### src/rtl/dma_sequencer_if.sv
// Shared data-bus port of the DMA sequencer.
// The master drives address, write data and byte enables; the slave returns read data.
interface dma_sequencer_if;
    logic        dma_owns;
    logic [31:0] dma_addr;
    logic [31:0] dma_wdata;
    logic [3:0]  dma_wenable;
    logic [31:0] dma_rdata;

    modport master (
        output dma_owns, dma_addr, dma_wdata, dma_wenable,
        input  dma_rdata
    );

    modport slave (
        input  dma_owns, dma_addr, dma_wdata, dma_wenable,
        output dma_rdata
    );
endinterface

### src/rtl/dma_sequencer.sv
// Block-copy DMA engine on the shared CPU data bus, with optional vblank gating.
// Build option DMA_IRQ_EN adds the completion interrupt (irq output, CTRL bit4).
module dma_sequencer #(
    parameter int   LEN_WIDTH     = 16,
    parameter logic VBLANK_ACTIVE = 1'b1
) (
    input  logic                   clk,
    input  logic                   rst,
    input  logic [1:0]             cfg_addr,
    input  logic [31:0]            cfg_wdata,
    input  logic                   cfg_wenable,
    output logic [31:0]            cfg_rdata,
    input  logic                   vblank,
    dma_sequencer_if.master        bus,
    output logic                   irq
);
    // state | meaning
    // IDLE  | no transfer in progress, bus released
    // ARM   | word boundary: abort and vblank gate evaluated, bus released
    // RD    | source address driven on the bus
    // LATCH | read data captured into the word buffer
    // WR    | buffer written to destination, pointers and count advance
    typedef enum logic [2:0] {S_IDLE, S_ARM, S_RD, S_LATCH, S_WR} state_t;

    state_t               state, state_nx;
    logic [31:0]          src, dst, buffer;
    logic [LEN_WIDTH-1:0] len, remaining;
    logic                 wait_vblank_q, dst_fixed_q;
    logic                 done, aborted, abort_req;
    logic                 busy, ctrl_wr, start_req, start_abort_idle, abort_now, last_word;

    assign busy             = (state != S_IDLE);
    assign ctrl_wr          = cfg_wenable && (cfg_addr == 2'd3);
    assign start_req        = ctrl_wr && cfg_wdata[0] && !cfg_wdata[2] && !busy;
    assign start_abort_idle = ctrl_wr && cfg_wdata[0] && cfg_wdata[2] && !busy;
    assign abort_now        = abort_req || (ctrl_wr && cfg_wdata[2]);
    assign last_word        = (remaining == LEN_WIDTH'(1));

    always_ff @(posedge clk) begin
        if (rst) state <= S_IDLE;
        else     state <= state_nx;
    end

    always_comb begin
        state_nx = state;
        case (state)
            S_IDLE:  if (start_req && (len != '0)) state_nx = S_ARM;
            S_ARM: begin
                if (abort_now)
                    state_nx = S_IDLE;
                else if (!wait_vblank_q || (vblank == VBLANK_ACTIVE))
                    state_nx = S_RD;
            end
            S_RD:    state_nx = S_LATCH;
            S_LATCH: state_nx = S_WR;
            S_WR:    state_nx = (last_word || abort_now) ? S_IDLE : S_ARM;
            default: state_nx = S_IDLE;
        endcase
    end

    always_comb begin
        bus.dma_owns    = 1'b0;
        bus.dma_addr    = 32'd0;
        bus.dma_wdata   = 32'd0;
        bus.dma_wenable = 4'h0;
        case (state)
            S_RD, S_LATCH: begin
                bus.dma_owns = 1'b1;
                bus.dma_addr = {src[31:2], 2'b00};
            end
            S_WR: begin
                bus.dma_owns    = 1'b1;
                bus.dma_addr    = {dst[31:2], 2'b00};
                bus.dma_wdata   = buffer;
                bus.dma_wenable = 4'hF;
            end
            default: ;
        endcase
    end

`ifdef DMA_IRQ_EN
    logic irq_en_q, irq_q;
    assign irq = irq_q;
`else
    assign irq = 1'b0;
`endif

    always_ff @(posedge clk) begin
        if (rst) begin
            src           <= 32'd0;
            dst           <= 32'd0;
            buffer        <= 32'd0;
            len           <= '0;
            remaining     <= '0;
            wait_vblank_q <= 1'b0;
            dst_fixed_q   <= 1'b0;
            done          <= 1'b0;
            aborted       <= 1'b0;
            abort_req     <= 1'b0;
`ifdef DMA_IRQ_EN
            irq_en_q      <= 1'b0;
            irq_q         <= 1'b0;
`endif
        end else begin
            if (cfg_wenable && !busy) begin
                case (cfg_addr)
                    2'd0:    src <= cfg_wdata;
                    2'd1:    dst <= cfg_wdata;
                    2'd2:    len <= cfg_wdata[LEN_WIDTH-1:0];
                    default: ;
                endcase
            end
            if (start_req) begin
                done          <= (len == '0);
                aborted       <= 1'b0;
                abort_req     <= 1'b0;
                remaining     <= len;
                wait_vblank_q <= cfg_wdata[1];
                dst_fixed_q   <= cfg_wdata[3];
`ifdef DMA_IRQ_EN
                irq_en_q      <= cfg_wdata[4];
`endif
            end
            // Start and abort in one write: nothing moves, the whole block counts as untransferred.
            if (start_abort_idle) begin
                done      <= 1'b0;
                aborted   <= 1'b1;
                remaining <= len;
            end
            if (ctrl_wr && cfg_wdata[2] && busy) abort_req <= 1'b1;
            case (state)
                S_ARM: begin
                    if (abort_now) begin
                        aborted   <= 1'b1;
                        abort_req <= 1'b0;
                    end
                end
                S_LATCH: buffer <= bus.dma_rdata;
                S_WR: begin
                    src       <= src + 32'd4;
                    if (!dst_fixed_q) dst <= dst + 32'd4;
                    remaining <= remaining - LEN_WIDTH'(1);
                    abort_req <= 1'b0;
                    if (last_word)      done    <= 1'b1;
                    else if (abort_now) aborted <= 1'b1;
                end
                default: ;
            endcase
`ifdef DMA_IRQ_EN
            irq_q <= (start_req && (len == '0) && cfg_wdata[4]) ||
                     ((state == S_WR) && last_word && irq_en_q);
`endif
        end
    end

    always_comb begin
        cfg_rdata = 32'd0;
        case (cfg_addr)
            2'd0:    cfg_rdata = src;
            2'd1:    cfg_rdata = dst;
            2'd2:    cfg_rdata = 32'(len);
            default: cfg_rdata = {16'(remaining), 13'd0, aborted, done, busy};
        endcase
    end
endmodule
### src/flat_wrapper.sv
// flat-port wrapper written by rule: the top's interface ports become plain ports
module dma_sequencer_flat 
#(
    parameter int   LEN_WIDTH     = 16,
    parameter logic VBLANK_ACTIVE = 1'b1
)
  (clk, rst, cfg_addr, cfg_wdata, cfg_wenable, cfg_rdata, vblank, irq, bus_dma_owns, bus_dma_addr, bus_dma_wdata, bus_dma_wenable, bus_dma_rdata);
  dma_sequencer_if bus_i ();
  input  logic clk;
  input  logic rst;
  input  logic [1:0] cfg_addr;
  input  logic [31:0] cfg_wdata;
  input  logic cfg_wenable;
  output logic [31:0] cfg_rdata;
  input  logic vblank;
  output logic irq;
  output wire logic [$bits(bus_i.dma_owns)-1:0] bus_dma_owns;
  output wire logic [$bits(bus_i.dma_addr)-1:0] bus_dma_addr;
  output wire logic [$bits(bus_i.dma_wdata)-1:0] bus_dma_wdata;
  output wire logic [$bits(bus_i.dma_wenable)-1:0] bus_dma_wenable;
  input wire logic [$bits(bus_i.dma_rdata)-1:0] bus_dma_rdata;
  assign bus_dma_owns = bus_i.dma_owns;
  assign bus_dma_addr = bus_i.dma_addr;
  assign bus_dma_wdata = bus_i.dma_wdata;
  assign bus_dma_wenable = bus_i.dma_wenable;
  assign bus_i.dma_rdata = bus_dma_rdata;
  dma_sequencer #(.LEN_WIDTH(LEN_WIDTH), .VBLANK_ACTIVE(VBLANK_ACTIVE)) u_core (.clk(clk), .rst(rst), .cfg_addr(cfg_addr), .cfg_wdata(cfg_wdata), .cfg_wenable(cfg_wenable), .cfg_rdata(cfg_rdata), .vblank(vblank), .bus(bus_i), .irq(irq));
endmodule
### config.mk
export PLATFORM = ihp-sg13g2
export DESIGN_NAME = dma_sequencer_flat
export DESIGN_NICKNAME = d
export VERILOG_FILES = /design/src/rtl/dma_sequencer_if.sv /design/src/rtl/dma_sequencer.sv /design/src/flat_wrapper.sv
export SDC_FILE = /design/constraint.sdc
export NUM_CORES = 1
export LEC_CHECK = 0
export BUFFER_PORTS_ARGS = -buffer_cell sg13g2_buf_2
export CORE_MARGIN = 25
export CORE_UTILIZATION = 54
export CTS_CLUSTER_DIAMETER = 60
export DETAILED_ROUTE_END_ITERATION = 10
export HOLD_SLACK_MARGIN = 0.08
export PLACE_DENSITY = 0.83
export SETUP_SLACK_MARGIN = 0.3
export SYNTH_ARGS = -nofsm -noshare
export SYNTH_HDL_FRONTEND = slang
export SYNTH_SLANG_ARGS = --single-unit
### constraint.sdc
create_clock -name clk -period 2.6 [get_ports clk]
set_input_delay 0.13 -clock clk [delete_from_list [all_inputs] [get_ports clk]]
set_output_delay 0.13 -clock clk [all_outputs]
set_load 0.01 [all_outputs]
-- Word-level counts from Yosys, hierarchy flattened
Index checks and enable logic that the tools add are counted.
- add/sub/neg operators: 3
- $mul: 0
- div/mod/pow operators: 0
- order comparisons: 0
- equality and inequality tests: 10
- shift-type cells: 0
- multiplexer cells: 33
- bitwise operators: 0
- reduce and logical (&&, ||, !) cells: 29
- operators with widths (operator ; count):
    32-bit 2-to-1 mux ; 8
    32-bit case mux with 3 select lines ; 1
    32-bit by 3-bit adder with 32-bit output, second input constant ; 2
    32-bit case mux with 2 select lines ; 1
    16-bit 2-to-1 mux ; 3
    16-bit by 1-bit equality test with 1-bit output, second input constant ; 1
    16-bit zero test ; 1
    16-bit nonzero test ; 1
    16-bit by 1-bit subtractor with 16-bit output, second input constant ; 1
    3-bit case mux with 5 select lines ; 1
    1-bit 2-to-1 mux ; 13
    1-bit logical AND ; 10
    3-bit 2-to-1 mux ; 3
    3-bit by 2-bit equality test with 1-bit output, second input constant ; 2
    2-bit AND reduction ; 3
    3-bit nonzero test ; 2
    2-bit equality test, second input constant ; 2
    4-bit 2-to-1 mux ; 1
    1-bit case mux with 2 select lines ; 2
    2-bit nonzero test ; 2
    3-bit by 1-bit equality test with 1-bit output, second input constant ; 1
    3-bit equality test, second input constant ; 1
    1-bit zero test ; 3
    3-bit zero test ; 1
    7 further kinds ; 9
- register bits: 136
- bits in latches: 0
- memory bits (writable): 0
- ROM bits: 0
- input port bits: 70
- output and inout port bits: 102
- memories kept: 0

-- Longest topological paths before layout
Gate-level depths: netlist of the first run.
- depth after elaboration: 10
- mapped depth: 9

-- Least setup slack after synthesis of the first run
No wires, ideal clock.
- path kind: register -> register
- start point: register u_core.state[0]
- end point: register u_core.src[25]
- arrival time: 1.123 ns
- required time: 2.468 ns
- setup slack: 1.345 ns
- stages on the path, launching flop included: 9
- buffers on the path: 3
- clock period less this slack: 1.255 ns
- cell sequence: dfrbpq_1 -> buf_8 -> or2_1 -> buf_4 -> or4_1 -> buf_2 -> nor4_1 -> a221oi_1 -> nor3_1
- longest elaborated chain between the ends: 5
- RTL lines (element ; RTL line ; RTL):
    start: declaration ; dma_sequencer.sv:25 ; state_t state, state_nx;
    start signal: assignment ; dma_sequencer.sv:41 ; else state <= state_nx;
    3-bit nonzero test ; dma_sequencer.sv:32 ; assign busy = (state != S_IDLE);
    1-bit zero test ; dma_sequencer.sv:105 ; if (cfg_wenable && !busy) begin
    1-bit logical AND ; dma_sequencer.sv:105 ;
    2-bit nonzero test (no source line) ; -- ;
    2-bit AND reduction (no source line) ; -- ;
    end signal: assignment ; dma_sequencer.sv:107 ; 2'd0: src <= cfg_wdata;
    end signal: assignment ; dma_sequencer.sv:140 ; src <= src + 32'd4;
    end: declaration ; dma_sequencer.sv:26 ; logic [31:0] src, dst, buffer;
Parallel ways exist; a longest one is shown, timed or not.
A chain may end at the register's enable or synchronous reset.

-- Worst setup path after layout of the first run
- start point: register u_core.state[2]
- end point: output bus_dma_addr[15]
- longest elaborated chain between the ends: 3
- RTL lines (element ; RTL line ; RTL):
    3-bit by 2-bit equality test with 1-bit output ; dma_sequencer.sv:66 ; case (state)
    2-bit OR reduction ; dma_sequencer.sv:66 ;
    32-bit case mux with 2 select lines * ; dma_sequencer.sv:66 ;
    end: declaration ; flat_wrapper.sv:18 ; output wire logic [$bits(bus_i.dma_addr)-1:0] bus_dma_addr;
Mark *: on every way between the ends. The rest lies on a longest branch, timed or not.

==> results of run 1 <==
## state kept, by name (all words and copies together) (netlist names)
register              count
u_core.len               16
u_core.remaining         16
u_core.state              3
u_core.dst               32
u_core.buffer            32
u_core.abort_req          1
u_core.aborted            1
u_core.wait_vblank_q      1
u_core.src               32
u_core.done               1
u_core.dst_fixed_q        1
## layout make-up
cell class	count	area (um2)	share of cell area, %
multi-input cells	808	7869	37.80
flip-flops and latches	136	6662	32.01
repair buffers	335	3335	16.02
clock buffers	49	1504	7.226
tie cells	139	1009	4.846
inverters	72	393.7	1.891
clock inverters	8	43.55	0.2092
## Yosys cell counts (all sizes together) (17+ instances only)
cell type / n
nand4: 21
nor3: 29
nor2b: 36
buf: 139
mux2: 27
nor2: 81
o21ai: 59
a22oi: 76
inv: 72
nor4: 23
nand3: 43
and2: 55
dfrbpq: 136
and3: 17
nand2: 133
a21oi: 145
## metrics by stage
step           std cells  util (%)
4_1_cts             1547     71.20
6_report            1547     71.22
3_3_place_gp        1424     62.22
2_1_floorplan       1294         -
3_5_place_dp        1424     62.22
5_1_grt             1547     71.22
## per-layer routing
layer	global-route usage (%)	vias to the layer above
Metal2	29.39	4449
Metal1	-	4741
Metal5	0	-
Metal3	18.44	512
Metal4	0.2422	10
## worst min-delay path: stages
cell and delay [ns]:
buf_2 0.06, nand2b_1 0.08, nor2_1 0.04, a22oi_1 0.07
a221oi_1 0.07
## cells by family after synthesis
logic type | after synthesis | synth area share (%)
DFF | 136 | 41.44
other | 2 | 0.09029
and+or+nand+nor | 479 | 26.83
AOI/OAI and AO/OA | 297 | 18.14
muxes | 30 | 3.758
buffers and inverters | 211 | 9.559
xor gates and xnor gates | 2 | 0.1806
## worst min-delay path by stage
| stage | endpoint | slack [ns] | cells past startpoint |
|---|---|---|---|
| after floorplan | u_core.buffer[0] | 0.24 | 2 |
| after global placement | u_core.buffer[5] | 0.28 | 2 |
| after detailed placement | u_core.buffer[17] | 0.29 | 2 |
| after CTS | u_core.state[0] | 0.12 | 5 |
| after global routing | u_core.state[0] | 0.14 | 5 |
| final | u_core.state[0] | 0.13 | 5 |
## power by group
part | switching [mW] | total [mW] | internal [mW]
Clock | 0.786 | 2.62 | 1.83
Combinational | 0.281 | 0.492 | 0.211
Sequential | 0.0726 | 3.01 | 2.93
## timing repair
action	4_1_cts	5_1_grt
endpoints found under the setup margin	0	7
resized for setup	0	1
endpoints found under the hold margin	109	0
hold buffers	66	0
==> results.cfg, run 1 <==
[worst_setup_path]
endpoint = bus_dma_addr[15]
critPathMaxStageDelay_ns = 0.30
endpoint_kind = output port
cp.depth = 8
cp_cell_sequence = buf_1 -> buf_1 -> nor2b_1 -> buf_1 -> buf_1 -> a22oi_1 -> inv_1 -> buf_2
crit_path_start = u_core.state[2]
required_ns = 2.47
slowest_stage = nor2b_1
path_max_fanout = 8
r2r_end = u_core.src[15]
cp_common_cell = buf_1
start_kind = register
reg2reg_slack_ns = 0.63
ff2ff_path_depth = 8
r2r-start = u_core.state[0]
critical_path_class = reg -> out
cp.arrival_ns = 1.95
critPathTopFamily = buffers and inverters
critPathBufInv = 6

[sta]
hold_viol_final = 0
max-slew-margin-rel_pct = 74.88
whs_ns = 0.1289
setup_ws_ns = 0.5244
setup_viol = 0
period_share_pct = 79.83
fin_skew_ns = 0.009480
finalMaxSlewViolations = 0
finalSetupTns_ns = 0
post-route-min-period_ns = 2.076
drv_fanout = 1
max_freq_ghz = 0.4818
tightest_slew_ns = 0.6298
rsz0062_at_grt = no

[synthesis]
yosys_warnings = 1
syn_avg_cell_area_um2 = 13.90
synth.cell_area_um2 = 16080
synthTopCellsByArea = dfrbpq_1 (41%), a21oi_1 (8.2%), nand2_1 (6.0%), a22oi_1 (5.1%), buf_1 (4.9%)
ys_seq_area_share_pct = 41.44
synth_flop_cell = dfrbpq_1
synth_top_area_cell = dfrbpq_1
synth.distinct_cells = 36
ys_ff_latch = 136
netlist_instances = 1157
netlist.area_leader.share_pct = 41.44

[cts]
clock_path_buffers = 3
clk_pin_slew_worst_paths_ns = 0.02
cts_root_buf = buf_8
cts_buffers = 49
htreeDepth = 5
cts_setup_buffers = 0
clk_latency_ns = 0.37
cts_tree = built
numClockSinks = 136

[die]
io_pins = 172
dieArea_um2 = 49530
rows = 45
die_y_um = 222.6
core_um2 = 29230
initial_core_util_pct = 55.01
fp.dieW_um = 222.6
num_tap_cells = 0

[routing]
drtAntennaViolNets = 0
vias = 9712
metal2Wirelength_um = 21070
highest_layer = Metal5
avgRoutedWirePerCell_um = 28.42
drt_first_pass_iters = 7
drt_iter0_drc = 800
drc = 0
wl_metal3_um = 19520
drt-total-wl_um = 43970
post_drt_via_cell_ratio = 6.278
dr_wl_metal4_um = 3321

[global_routing]
grt_first_pass_wirelength_um = 67050
grt_pass1_vias = 9576
grt-ovfl-total = 0
antenna_found_initial = 0
grt_use_total_pct = 11.72
grt_max_degree = 17

[cells_and_area]
fin_area_um2 = 20820
antennaDiodeCount = 0
final_common_cell = buf_2
layout_common_cells = buf_2 (168), a21oi_1 (145), dfrbpq_1 (136), tiehi (136), nand2_1 (132)
drive_gt1_share_pct = 14.80
final_nets = 1611
nFillCells = 1391
syn2layout_area_growth_pct = 29.46

[status]
status = finished with violations
violations = fanout limit

[placement]
hpwl_um = 33470
gp_congestion = 0.5390
placed_area_um2 = 18190
place_ws_ns = 0.8690
placement.io_buffers = 168

[power_and_ir_drop]
p_leak_nw = 661.7
fin_total_pwr_mw = 6.114
powerDensity_nw_per_um2 = 293.7
ir_worst_vdd_mv = 8.178

[run]
cap_violations = 0

[min_path]
hold_start = vblank
hp-class = in -> reg
Power figures use the tool's default switching activity.
==> run 2, diff against run 1 <==
- CORE_UTILIZATION: 54 -> 52
- PLACE_DENSITY: 0.83 -> 0.84
- clock period: 2.6 -> 1.9 ns (I/O delays scaled with it)
==> run 2 against run 1 <==
Against the previous run: the flow still finishes with violations (fanout limit); clock power increased by 37%; count of clock-buffer cells in the layout did not move; sequential cell count unchanged; via count grew 1.9%; power is 37% higher; clock skew is 0.0039 ns lower; final area rose by 1.6%; final cell count rose by 1.7%; combinational power rose by 42%; first-iteration DRC count grew 6.6%; global-route usage shrank 0.38 points; highest routed layer unchanged.
==> results.cfg, run 2 (synthesis results as in run 1) <==
[worst_setup_path]
crit_path_start = u_core.src[2]
critPathMaxStageDelay_ns = 0.40
critPathBufInv = 1
start_kind = register
endpoint_kind = register
cp_cell_sequence = nand3_1 -> buf_1 -> nor4_2 -> nand3_1 -> mux2_1 -> a21oi_1
ff2ff_path_depth = 6
critPathTopFamily = simple AND/OR/NAND/NOR gates
cp.depth = 6
endpoint = u_core.src[14]
slowest_stage = nor4_2
cp_common_cell = nand3_1
required_ns = 2.14
r2r-start = u_core.src[2]
cp.arrival_ns = 1.83
r2r_end = u_core.src[14]
path_max_fanout = 8
reg2reg_slack_ns = 0.31
critical_path_class = reg -> reg

[cells_and_area]
seq_area_um2 = 6664
drive_gt1_share_pct = 16.47
multiInputGateArea_um2 = 7913
final_common_cell = buf_2
final_cells = 1573
largestRegisters = u_core.buffer x32, u_core.dst x32, u_core.src x32
final_nets = 1637
antennaDiodeCount = 0
syn2layout_area_growth_pct = 31.58
layout_common_cells = buf_2 (178), a21oi_1 (145), tiehi (136), dfrbpq_1 (135), nand2_1 (133)
nFillCells = 1463

[cts]
cts_buffers = 49
cts_root_buf = buf_8
htreeDepth = 5
numClockSinks = 136
clk_latency_ns = 0.37
clk_pin_slew_worst_paths_ns = 0.03
clock_path_buffers = 3
cts_tree = built

[run]
cap_violations = 0

[power_and_ir_drop]
p_leak_nw = 722.6
switching_share_pct = 18.64
switchingPower_mw = 1.563
power.internal_mw = 6.823
powerDensity_nw_per_um2 = 396.4
seqPwrFrac_pct = 49.0
ir_worst_vdd_mv = 18.43
clkPwrFrac_pct = 42.7
power_frac_comb_pct = 8.3

[placement]
dp_cells = 1437
placement.io_buffers = 168
hpwl_um = 34020
gp_congestion = 0.5677

[routing]
post_drt_via_cell_ratio = 6.292
drtAntennaViolNets = 0
drt_first_pass_iters = 4
avgRoutedWirePerCell_um = 28.32
drt_iter0_drc = 853
drt-total-wl_um = 44560
vias = 9897
drc = 0

[die]
rows = 46
num_tap_cells = 0
die_y_um = 225.8
dieArea_um2 = 51010
core_um2 = 30460
fp.dieW_um = 225.8
initial_core_util_pct = 52.78
io_pins = 172

[global_routing]
grt_pass1_vias = 9485
grt-ovfl-total = 0
antenna_found_initial = 0
grt_max_degree = 17
grt_use_total_pct = 11.34
grt_first_pass_wirelength_um = 67200

[sta]
post-route-min-period_ns = 1.585
period_share_pct = 83.44
finalSetupTns_ns = 0
rsz0062_at_grt = yes
hold_viol_final = 0
fin_skew_ns = 0.005623
tightest_slew_ns = 0.4713
drv_fanout = 1
setup_viol = 0
max_freq_ghz = 0.6308
finalMaxSlewViolations = 0
max-slew-margin-rel_pct = 81.21

[status]
violations = fanout limit
status = finished with violations

[min_path]
hp-class = in -> reg
run 2: worst reg2reg max path, stage delays in order, from the launching register on:
cell and delay [ns]:
dfrbpq_1 0.25, nand3_1 0.23, buf_1 0.14, nor4_2 0.40, nand3_1 0.19, mux2_1 0.16
a21oi_1 0.08
run 2: worst min-delay path by stage:
stage                       from           endpoint  slack (ns)  cells past startpoint
2_1_floorplan   bus_dma_rdata[0]   u_core.buffer[0]        0.20                      2
3_3_place_gp   bus_dma_rdata[22]  u_core.buffer[22]        0.27                      3
3_5_place_dp    bus_dma_rdata[8]   u_core.buffer[8]        0.27                      3
4_1_cts                   vblank    u_core.state[0]        0.08                      5
5_1_grt              cfg_wenable   u_core.abort_req        0.09                      4
6_report             cfg_wenable   u_core.abort_req        0.11                      4
run 2: metrics by stage:
stage / instance area (um2) / hold slack (ns) / setup WS [ns] / utilization (%) / power (mW)
after floorplan: 17070 / 0.2008 / 0.6454 / - / 4.499
after global placement: 18290 / 0.2651 / 0.2655 / 60.02 / 4.690
after detailed placement: 18290 / 0.2685 / 0.2194 / 60.02 / 4.707
after CTS: 20990 / 0.08480 / 0.2807 / 68.90 / 8.353
after global routing: 21160 / 0.09073 / 0.2541 / 69.45 / 8.612
final: 21160 / 0.1094 / 0.3146 / 69.45 / 8.387
run 2: metal layers:
layer / GRT usage (%) / up-vias / routed length [um]
Metal1: - / 4770 / -
Metal2: 28.91 / 4502 / 21740
Metal3: 17.24 / 611 / 18990
Metal4: 0.5137 / 14 / 3744
Metal5: 0 / - / 80
run 2: power groups by stage:
stage	registers, mW	logic (mW)	clock network (mW)
floorplan	4.07	0.427	0
global placement	4.13	0.556	0
detailed placement	4.14	0.570	0
CTS	4.11	0.663	3.58
global route	4.12	0.753	3.74
finish	4.11	0.698	3.58
run 2: area by class of cell:
type | instances | area share (%)
Clock inverter | 8 | 0.2058
Sequential cell | 136 | 31.50
Multi-Input combinational cell | 808 | 37.40
Inverter | 72 | 1.869
Clock buffer | 49 | 7.109
Tie cell | 139 | 4.768
Timing Repair Buffer | 361 | 17.15
run 2: repair_timing:
item,in CTS,in global routing
hold endpoints to repair,114,0
resized for setup,13,21
setup endpoints to repair,59,67
pin swaps,3,3
gates cloned,0,0
hold buffers,65,0
setup buffers,8,6
==> run 3, diff against run 2 <==
- CORE_UTILIZATION: 52 -> 54
- PLACE_DENSITY: 0.84 -> 0.83
- clock period: 1.9 -> 1.5 ns (I/O delays scaled with it)
==> run 3 against run 2 <==
Against the previous run: the run still ends with fanout limit unresolved; die area fell by 2.9%; critical path depth rose by 4; final cell count rose by 11%; critical endpoint is now u_core.remaining[10]; largest power group unchanged.
==> results.cfg, run 3 (synthesis results as in run 1) <==
[cts]
numClockSinks = 136
cts_buffers = 49
clock_path_buffers = 3
cts_tree = built
clk_latency_ns = 0.38
clk_pin_slew_worst_paths_ns = 0.03
cts_root_buf = buf_8
htreeDepth = 5

[cells_and_area]
syn2layout_area_growth_pct = 52.92
final_nets = 1815
final_common_cell = buf_2
nFillCells = 883
largestRegisters = u_core.buffer x32, u_core.dst x32, u_core.src x32
drive_gt1_share_pct = 28.78
layout_common_cells = buf_2 (222), buf_1 (160), tiehi (136), nand2_1 (126), a21oi_1 (119)
antennaDiodeCount = 0
fin_util_pct = 84.12
fin_area_um2 = 24590

[die]
num_tap_cells = 0
io_pins = 172
rows = 45
initial_core_util_pct = 55.01
core_um2 = 29230
fp.dieW_um = 222.6
die_y_um = 222.6
dieArea_um2 = 49530

[power_and_ir_drop]
p_leak_nw = 565.3
ir_worst_vdd_mv = 20.63
seqPwrFrac_pct = 46.0
power_frac_comb_pct = 12.4
power.internal_mw = 8.941
powerDensity_nw_per_um2 = 459.6
switchingPower_mw = 2.360
switching_share_pct = 20.89
clkPwrFrac_pct = 41.5

[worst_setup_path]
path_max_fanout = 6
critPathMaxStageDelay_ns = 0.21
cp_common_cell = buf_2
required_ns = 1.75
cp_cell_sequence = buf_8 -> buf_2 -> nor3_2 -> buf_2 -> nand3_1 -> buf_2 -> buf_4 -> o21ai_1 -> a21oi_1 -> nor2b_1
slowest_stage = dfrbpq_2
critical_path_class = reg -> reg
critPathTopFamily = buffers and inverters
endpoint_kind = register
critPathBufInv = 5
cp.arrival_ns = 1.75
start_kind = register

[routing]
drt_iter0_drc = 1438
post_drt_via_cell_ratio = 7.143
avgRoutedWirePerCell_um = 36.44
dr_wl_metal4_um = 12080
wl_metal3_um = 24530
drt-total-wl_um = 63800
drt_first_pass_iters = 5
metal2Wirelength_um = 26680
drtAntennaViolNets = 0
drc = 0
vias = 12510

[sta]
rsz0062_at_grt = yes
post-route-min-period_ns = 1.495
setup_viol = 0
fin_skew_ns = 0.01126
tightest_slew_ns = 0.4889
drv_fanout = 1
max-slew-margin-rel_pct = 80.50
period_share_pct = 99.65
max_freq_ghz = 0.6690
hold_viol_final = 0
finalMaxSlewViolations = 0

[global_routing]
antenna_found_initial = 0
grt-ovfl-total = 0
grt_pass1_vias = 10720
grt_max_degree = 17
grt_first_pass_wirelength_um = 77950
grt_use_total_pct = 13.78

[run]
cap_violations = 0

[placement]
placed_area_um2 = 18790
hpwl_um = 35250
gp_congestion = 0.5424
placement.io_buffers = 168

[status]
violations = fanout limit
status = finished with violations

[min_path]
hp-class = in -> reg
==> run 3: cell types whose count changed in the layout (fill, tap and decap cells not counted), moves of 26 or more <==
cell | previous run | this run
buf_1 | 106 | 160
a21oi_2 | 0 | 26
dfrbpq_1 | 135 | 101
buf_2 | 178 | 222
buf_8 | 34 | 85
a21oi_1 | 145 | 119
dfrbpq_2 | 1 | 35
==> run 3: power groups by stage <==
stage               registers (mW)  clock network (mW)  logic, mW
floorplan                     5.16                   0      0.542
global placement              5.21                   0      0.771
detailed placement            5.22                   0      0.788
CTS                           5.18                4.54       1.06
global route                  5.21                4.83       1.46
finish                        5.20                4.69       1.41
==> run 3: metal layers <==
| metal | vias to the layer above | GRT usage (%) | part of all wire (%) |
|---|---|---|---|
| Metal2 | 5749 | 34.75 | 42 |
| Metal4 | 87 | 2.018 | 19 |
| Metal5 | - | 0.04975 | 0.80 |
| Metal1 | 5148 | - | - |
| Metal3 | 1524 | 20.13 | 38 |
==> run 3: worst paths after layout <==
path                            slack [ns]                    to  depth (start not counted)               from
worst max-delay path                 0.005  u_core.remaining[10]                         10    u_core.state[1]
worst min-delay path                  0.24     u_core.buffer[17]                          4  bus_dma_rdata[17]
worst max register to register       0.005  u_core.remaining[10]                         10    u_core.state[1]
worst min register to register        0.30      u_core.buffer[1]                          2   u_core.buffer[1]
==> run 3: stage by stage <==
step                setup TNS [ns]  total power [mW]  hold slack [ns]  cells  setup WS (ns)
floorplan                        0             5.700           0.1808   1294         0.2980
global placement                 0             5.981           0.2454   1493         0.1262
detailed placement               0             6.004           0.2500   1493        0.07141
CTS                              0             10.77           0.1772   1697         0.1766
global route              -0.08734             11.50           0.2223   1751       -0.03095
finish                           0             11.30           0.2449   1751       0.005276
==> run 3: timing repair <==
item / 4_1_cts / 5_1_grt
pin swaps: 53 / 93
gates resized for setup: 168 / 199
setup buffers: 78 / 54
hold endpoints to repair: 114 / 0
endpoints found under the setup margin: 201 / 222
hold buffers: 69 / 0
==> run 3: cell type report <==
class	instances	area [um2]	share of cell area [%]
repair buffers	539	6545	26.62
tie cells	139	1009	4.103
clock buffers	49	1504	6.117
multi-input cells	808	8339	33.91
flip-flops and latches	136	6726	27.35
inverters	72	422.8	1.719
clock inverters	8	43.55	0.1771
==> run 3: worst min-delay path, cell delays in order <==
cell,delay [ns]
dlygate4sd3_1,0.36
buf_2,0.07
nand2_1,0.03
a21oi_1,0.04
